==> src/rtl/load_store_unit_pkg.sv <==
// Shared types for the load/store unit: FSM states, access-size classes and
// the alignment rule used at request accept.
package load_store_unit_pkg;

  typedef enum logic [2:0] {
    IDLE,
    READ,
    CAPT,
    WRITE,
    RESP
  } lsu_state_e;

  typedef enum logic [1:0] {
    SZ_WORD = 2'b00,
    SZ_HALF = 2'b01,
    SZ_BYTE = 2'b10
  } lsu_size_e;

  // Both 2'b10 and 2'b11 on the request bus mean byte.
  function automatic lsu_size_e decode_size(input logic [1:0] size);
    if (size[1])      return SZ_BYTE;
    else if (size[0]) return SZ_HALF;
    else              return SZ_WORD;
  endfunction

  function automatic logic is_misaligned(input logic [1:0] size, input logic [1:0] lane);
    case (decode_size(size))
      SZ_WORD: return lane != 2'b00;
      SZ_HALF: return lane[0];
      default: return 1'b0;
    endcase
  endfunction

endpackage

==> src/rtl/load_store_unit_lane_align.sv <==
// Combinational lane logic shared by loads (extract + extend) and sub-word
// stores (merge new lane into the word read from memory). Little-endian.
module lane_align
  import load_store_unit_pkg::*;
#(
  parameter int DW = 32
) (
  input  lsu_size_e     size,
  input  logic [1:0]    addr,
  input  logic          uns,
  input  logic [DW-1:0] word,
  input  logic [DW-1:0] wdata,
  output logic [DW-1:0] rdata,
  output logic [DW-1:0] merged
);

  logic [7:0]  byte_lane;
  logic [15:0] half_lane;
  logic [4:0]  byte_off;
  logic [4:0]  half_off;

  assign byte_off  = {addr, 3'b000};
  assign half_off  = {addr[1], 4'b0000};
  assign byte_lane = word[byte_off +: 8];
  assign half_lane = word[half_off +: 16];

  always_comb begin
    rdata  = '0;
    merged = word;
    case (size)
      SZ_WORD: begin
        rdata  = word;
        merged = wdata;
      end
      SZ_HALF: begin
        rdata                 = {{(DW-16){~uns & half_lane[15]}}, half_lane};
        merged[half_off +: 16] = wdata[15:0];
      end
      default: begin
        rdata                 = {{(DW-8){~uns & byte_lane[7]}}, byte_lane};
        merged[byte_off +: 8] = wdata[7:0];
      end
    endcase
  end

endmodule

==> src/rtl/load_store_unit.sv <==
// Requester-side master for the word-only data memory: byte/half/word loads
// and stores, sub-word stores done as read-modify-write.
module load_store_unit
  import load_store_unit_pkg::*;
#(
  parameter int AW = 8,
  parameter int DW = 32
) (
  input  logic          clk,
  input  logic          rst,
  input  logic          req_valid,
  output logic          req_ready,
  input  logic          req_we,
  input  logic [1:0]    req_size,
  input  logic          req_unsigned,
  input  logic [AW-1:0] req_addr,
  input  logic [DW-1:0] req_wdata,
  output logic          resp_valid,
  output logic          resp_err,
  output logic [DW-1:0] resp_rdata,
  output logic          mem_we,
  output logic [AW-3:0] mem_addr,
  output logic [DW-1:0] mem_wdata,
  input  logic [DW-1:0] mem_rdata
);

  lsu_state_e    state;
  lsu_size_e     lat_size;
  logic          lat_we;
  logic          lat_uns;
  logic [1:0]    lat_lane;
  logic [DW-1:0] lat_wdata;

  logic [DW-1:0] align_rdata;
  logic [DW-1:0] align_merged;

  assign req_ready = (state == IDLE);

  lane_align #(.DW(DW)) u_lane_align (
    .size   (lat_size),
    .addr   (lat_lane),
    .uns    (lat_uns),
    .word   (mem_rdata),
    .wdata  (lat_wdata),
    .rdata  (align_rdata),
    .merged (align_merged)
  );

  // Word stores skip the read phase and drive the write straight from the
  // accepted request; every other access goes through READ/CAPT first.
  always_ff @(posedge clk or posedge rst) begin
    if (rst) begin
      state      <= IDLE;
      lat_size   <= SZ_WORD;
      lat_we     <= 1'b0;
      lat_uns    <= 1'b0;
      lat_lane   <= '0;
      lat_wdata  <= '0;
      resp_valid <= 1'b0;
      resp_err   <= 1'b0;
      resp_rdata <= '0;
      mem_we     <= 1'b0;
      mem_addr   <= '0;
      mem_wdata  <= '0;
    end else begin
      resp_valid <= 1'b0;
      resp_err   <= 1'b0;
      mem_we     <= 1'b0;
      case (state)
        IDLE: begin
          if (req_valid) begin
            lat_size  <= decode_size(req_size);
            lat_we    <= req_we;
            lat_uns   <= req_unsigned;
            lat_lane  <= req_addr[1:0];
            lat_wdata <= req_wdata;
            if (is_misaligned(req_size, req_addr[1:0])) begin
              state      <= RESP;
              resp_valid <= 1'b1;
              resp_err   <= 1'b1;
              resp_rdata <= '0;
            end else if (req_we && decode_size(req_size) == SZ_WORD) begin
              state     <= WRITE;
              mem_we    <= 1'b1;
              mem_addr  <= req_addr[AW-1:2];
              mem_wdata <= req_wdata;
            end else begin
              state    <= READ;
              mem_addr <= req_addr[AW-1:2];
            end
          end
        end
        READ: state <= CAPT;
        CAPT: begin
          if (lat_we) begin
            state     <= WRITE;
            mem_we    <= 1'b1;
            mem_wdata <= align_merged;
          end else begin
            state      <= RESP;
            resp_valid <= 1'b1;
            resp_rdata <= align_rdata;
          end
        end
        WRITE: begin
          state      <= RESP;
          resp_valid <= 1'b1;
          resp_rdata <= '0;
        end
        RESP:    state <= IDLE;
        default: state <= IDLE;
      endcase
    end
  end

endmodule

==> config.mk <==
export PLATFORM = asap7
export DESIGN_NAME = load_store_unit
export DESIGN_NICKNAME = d
export VERILOG_FILES = /design/src/rtl/load_store_unit_pkg.sv /design/src/rtl/load_store_unit_lane_align.sv /design/src/rtl/load_store_unit.sv
export SDC_FILE = /design/constraint.sdc
export NUM_CORES = 1
export LEC_CHECK = 0
export BUFFER_PORTS_ARGS = -buffer_cell BUFx2_ASAP7_75t_R
export CELL_PAD_IN_SITES_DETAIL_PLACEMENT = 1
export CELL_PAD_IN_SITES_GLOBAL_PLACEMENT = 2
export CORE_ASPECT_RATIO = 0.5
export CORE_MARGIN = 1
export CORE_UTILIZATION = 39
export CORNER = TC
export DETAILED_ROUTE_END_ITERATION = 10
export PLACE_DENSITY_LB_ADDON = 0.1
export RECOVER_POWER = 100
export SLEW_MARGIN = 20
export SYNTH_ARGS = -nofsm -noshare
export SYNTH_HDL_FRONTEND = slang
export SYNTH_HIERARCHICAL = 1
export SYNTH_MINIMUM_KEEP_SIZE = 0
export SYNTH_SLANG_ARGS = --single-unit
==> constraint.sdc <==
# times in ps, capacitances in fF
create_clock -name clk -period 794 [get_ports clk]
set_input_delay 238.2 -clock clk [delete_from_list [all_inputs] [get_ports clk]]
set_output_delay 238.2 -clock clk [all_outputs]
set_load 0.5 [all_outputs]
==> impl_metrics.toml, run 1 <==
[clock_network]
cts_tree = "built"
htree_levels = 4
clkTransAtPathRegs_ps = 12
ctsHoldBuffers = 0
clk_latency_ps = 80
cts_buffers = 17
cts_sinks = 114
ctsResizeCount = 0
postCtsSetupBuffers = 0
clockBufferDepth = 2
cts_root_buffer = "BUFx8"

[critical_path]
cp_data_required_time_ps = 859
worstPathArrival_ps = 681
crit_start = "req_size[1]"
critPathCaptureType = "register"
rr_startpoint = "state[1]"
crit_path_max_fanout = 33
start_kind = "input port"
crit_type = "input port to register"

[synth]
synth_area_sq_um = 107.2
synth_compound_area_share_pct = 31.53
synth_xor_xnor_area_share_pct = 0
ys_types = 25
synth_cells = 847
synth_adder_area_share_pct = 0
syn_area_per_cell_sq_um = 0.1266
async_flop_share_pct = 100.0
synth_seq_area_share_pct = 40.30
synth-seq-cells = 114
synth_comb_area_leader = "compound AO/OA/AOI/OAI gates"
synthFlopType = "DFFASRHQNx1"
synthSimpleGateAreaFrac_pct = 17.62
synth_warnings = 33

[status]
outcome = "complete, no violations"

[cells_and_area]
layoutNonFillerInstCount = 1174
fin_util_pct = 47.33
drive_gt1_share_pct = 46.14
nNetsFinal = 1155
n_antenna_cell = 0
syn_to_final_growth_pct = 19.84

[floorplanning]
row_count = 43
ios = 153
initial_core_util_pct = 39.50
die_y_um = 13.72
fp.dieW_um = 25.45
die_area_sq_um = 349.2
core-area_sq_um = 271.5

[timing]
skew_ps = 6.676
setup_viol = 0
rsz0062_at_grt = "no"
tns_ps = 0
holdWs_ps = 58.17
worst_pin_slew_ps = 262.8
min_period_ps = 616.2
slew_violations = 0
hold_violations = 0
max_clock_freq_ghz = 1.623
timing.final.crit_share_pct = 77.60
slew_headroom_pct = 17.88

[pwr]
peakVddDrop_uv = 3210
power.density_nw_per_um2 = 10470
p_leak_nw = 99.73

[placement]
dp_cells = 1139
hpwl_mm = 2.315
globalplace.congestion = 0.5782
port_buffers = 152

[routing]
viasPerCell = 7.669
drtIter0Drc = 236
wl_m3_mm = 1.361
dr_wl_m4_um = 287
num_vias = 9003
dr.pass1.iters = 4
drt-m2-wl_mm = 1.397
drc = 0
wire_per_inst_um = 2.695
drt-total-wl_mm = 3.164
ant_nets = 0

[global_routing]
first_global_vias = 8204
grt_pass1_wl_mm = 4.726
grt_max_degree = 67
grt_remaining_overflow = 0
grt.total_usage_pct = 11.06

[hold_path]
holdCritPathClass = "register to register"
holdCritStartpoint = "mem_addr[0]"

[job]
maxCapViolCount = 0
[worst paths after layout]
path / endpoint / slack (ps) / depth (start not counted)
max in group asynchronous: mem_wdata[25] / 290 / 5
min reg2reg: mem_addr[0] / 58 / 1
min: mem_addr[0] / 58 / 1
max: mem_wdata[9] / 178 / 5
min in group asynchronous: resp_valid / 155 / 2
max reg2reg: mem_wdata[9] / 269 / 4
[flip-flops by register name, indices dropped and copies added, names as in the netlist]
name,count
lat_lane,2
lat_size,2
lat_uns,1
lat_wdata,32
lat_we,1
mem_addr,6
mem_wdata,32
mem_we,1
resp_err,1
resp_rdata,32
resp_valid,1
state,3
[cell usage after synthesis, drive strengths merged, types with 3 or more instances]
cell type / n / area [sq um]
AO21: 129 / 11.28
INV: 129 / 5.642
DFFASRHQN: 114 / 43.22
OA21: 110 / 11.23
AND2: 75 / 6.561
BUF: 68 / 5.613
OR3: 51 / 4.461
OA211: 49 / 5.715
OR2: 46 / 4.024
AND3: 23 / 2.012
AO222: 21 / 3.674
NAND2: 8 / 0.6998
AOI21: 7 / 0.8165
NOR2: 5 / 0.4957
OAI21: 3 / 0.3499
[critical path, cell delays in order]
cell and delay (ps):
BUFx2 26, INVx1 32, AND5x1 145, NOR2x1 166
OA21x2 53
[cell families after synthesis]
logic type | after synthesis
other | 1
and+or+nand+nor | 212
buffers and inverters | 197
AOI/OAI and AO/OA | 323
DFF | 114
[per-layer routing]
layer / part of all wire [%] / up-vias / track usage [%]
M5: 3.7 / 0 / 3.384
M6: 0 / 0 / 0
M2: 44 / 5066 / 28.82
M3: 43 / 588 / 18.89
M1: - / 3222 / -
M4: 9.1 / 127 / 3.670
M7: 0 / - / 0
[power breakdown]
| group | internal (mW) | total [mW] | switching (mW) | leakage (nW) |
|---|---|---|---|---|
| registers | 0.288 | 0.316 | 0.0289 | 19.9 |
| logic | 0.396 | 0.758 | 0.362 | 68.7 |
| clock network | 0.189 | 0.271 | 0.0818 | 11.2 |
| total | 0.873 | 1.35 | 0.472 | 99.7 |
[metrics by stage]
step	power, mW	setup WS [ps]	area, sq um
finish	1.345	177.8	128.5
global route	1.397	167.7	128.5
CTS	1.346	307.5	128.5
detailed placement	1.073	225.7	121.1
global placement	1.064	232.2	120.8
floorplan	0.9497	250.9	112.2
[cell type report]
cell class                      instances  area [sq um]
Clock buffer                           30         7.290
Clock inverter                          1       0.07290
Fill cell                            1902         143.0
Inverter                              129         5.642
Multi-Input combinational cell        535         52.47
Sequential cell                       114         43.22
Tap cell                               86         2.508
Tie cell                              114         4.986
Timing Repair Buffer                  165         12.31
[cells in the final DEF (no fill, tap or decap)]
cell / n
BUFx2: 162
INVx1: 129
AO21x1: 129
DFFASRHQNx1: 114
TIEHIx1: 114
OA21x2: 110
AND2x2: 75
OR3x1: 51
OA211x2: 49
OR2x2: 46
AND3x1: 23
AO222x2: 21
BUFx16f: 16
NAND2x1: 8
AOI21x1: 7
BUFx8: 6
NOR2x1: 5
BUFx10: 4
BUFx3: 4
OAI21x1: 3
BUFx6f: 3
AND4x2: 2
AND5x1: 2
AO211x2: 2
INVx3: 1
AO32x2: 1
AO221x1: 1
(Power assumes the default switching activity.)
==> inputs of run 2 (changes only) <==
- CORE_UTILIZATION: 39 -> 33
- clock period: 794 -> 500 ps (I/O delays scaled with it)
==> impl_metrics.toml, run 2 (same netlist as run 1, synthesis figures left out) <==
[timing]
rsz0062_at_grt = "no"
tns_ps = 0
min_period_ps = 427.7
worst_pin_slew_ps = 347.8
timing.final.crit_share_pct = 85.54
max_clock_freq_ghz = 2.338
skew_ps = 6.615
slew_headroom_pct = -8.689
holdWs_ps = 57.56
slew_violations = 40
hold_violations = 0
setup_viol = 0

[pwr]
clockPowerShare_pct = 20.7
p_leak_nw = 100.2
p_sw_uw = 763.7
swShare_pct = 35.51
combPwrFrac_pct = 56.1
seqPwrFrac_pct = 23.2
totalPowerFinal_mw = 2.151
internal_power_mw = 1.387
peakVddDrop_uv = 3931
power.density_nw_per_um2 = 16570

[cells_and_area]
mostFrequentLayoutCells = "BUFx2, INVx1, AO21x1"
mostFrequentLayoutCell = "BUFx2"
syn_to_final_growth_pct = 21.06
fill_cells = 2078
nNetsFinal = 1158
regArea_sq_um = 43.22
n_antenna_cell = 0
reg_top3 = "lat_wdata x32, mem_wdata x32, resp_rdata x32"
layoutNonFillerInstCount = 1207
multi_input_area_sq_um = 52.63
drive_gt1_share_pct = 46.29

[job]
maxCapViolCount = 0

[critical_path]
crit_type = "register to register"
crit_path_max_fanout = 34
start_kind = "register"
worstPathArrival_ps = 496
critPathCaptureType = "register"
cp_data_required_time_ps = 569

[clock_network]
cts_buffers = 17
clockBufferDepth = 2
clkTransAtPathRegs_ps = 12
cts_sinks = 114
postCtsSetupBuffers = 0
cts_tree = "built"
clk_latency_ps = 80
htree_levels = 4
ctsResizeCount = 0
ctsHoldBuffers = 0
cts_root_buffer = "BUFx8"

[floorplanning]
die_y_um = 14.75
die_area_sq_um = 405.4
ios = 153
fp.dieW_um = 27.49
row_count = 46
initial_core_util_pct = 33.94
core-area_sq_um = 315.9

[routing]
dr.pass1.iters = 4
drc = 0
wl_m3_mm = 1.432
drt-total-wl_mm = 3.302
dr_wl_m4_um = 231
wire_per_inst_um = 2.736
num_vias = 9057
ant_nets = 0
viasPerCell = 7.504
drt-m2-wl_mm = 1.491
drtIter0Drc = 274

[global_routing]
grt_pass1_wl_mm = 4.841
grt.total_usage_pct = 9.881
grt_remaining_overflow = 0
first_global_vias = 8238
grt_max_degree = 52

[hold_path]
holdCritPathClass = "register to register"

[placement]
hpwl_mm = 2.413
globalplace.congestion = 0.5771
port_buffers = 152
dp_cells = 1176

[status]
violations = "slew limit"
outcome = "finished, violations left"
-- run 2: cell types whose count changed in the layout (fill, tap and decap cells not counted), sizes merged --
cell / change
INV: +3
-- run 2: power groups by stage --
| stage | Sequential [mW] | Clock, mW | Combinational [mW] |
|---|---|---|---|
| after floorplan | 0.500 | 0 | 1.01 |
| after global placement | 0.504 | 0 | 1.20 |
| after detailed placement | 0.505 | 0 | 1.20 |
| after CTS | 0.501 | 0.448 | 1.21 |
| after global routing | 0.506 | 0.458 | 1.27 |
| final | 0.500 | 0.445 | 1.21 |
-- run 2: worst paths after layout --
check / from / end / slack (ps) / cells after the start
min reg2reg: mem_addr[0] / mem_addr[0] / 58 / 1
min: mem_addr[0] / mem_addr[0] / 58 / 1
max: state[1] / mem_wdata[17] / 72 / 5
max reg2reg: state[1] / mem_wdata[17] / 72 / 5
max in group asynchronous: rst / mem_wdata[4] / 113 / 3
min in group asynchronous: rst / resp_valid / 159 / 2
-- run 2: area by class of cell --
cell class              count  area share [%]
tie cells                 114           3.841
repair buffers            168           9.525
clock buffers              27           5.571
multi-input cells         535           40.55
clock inverters             4          0.2696
inverters                 129           4.347
flip-flops and latches    114           33.29
well taps                 116           2.606
-- run 2: metal layers --
layer	vias to the layer above	track usage [%]	part of all wire [%]
M7	-	0	0
M6	0	0	0
M5	0	3.052	4.5
M4	149	2.805	7.0
M3	567	17.76	43
M2	5113	24.83	45
M1	3228	-	-
-- run 2: through the flow --
| stage | area, sq um | setup slack [ps] | util (%) |
|---|---|---|---|
| after floorplan | 112.2 | 45.08 | - |
| after global placement | 122.5 | 83.62 | 38.78 |
| after detailed placement | 122.5 | 77.96 | 38.78 |
| after CTS | 130.1 | 98.79 | 41.18 |
| after global routing | 129.8 | 52.11 | 41.09 |
| final | 129.8 | 72.31 | 41.09 |
-- run 2: critical path: stages, from the launching register on --
cell and delay [ps]:
DFFASRHQNx1 59, BUFx2 45, INVx1 26, AND4x2 92, NOR2x1 132, OA21x2 51
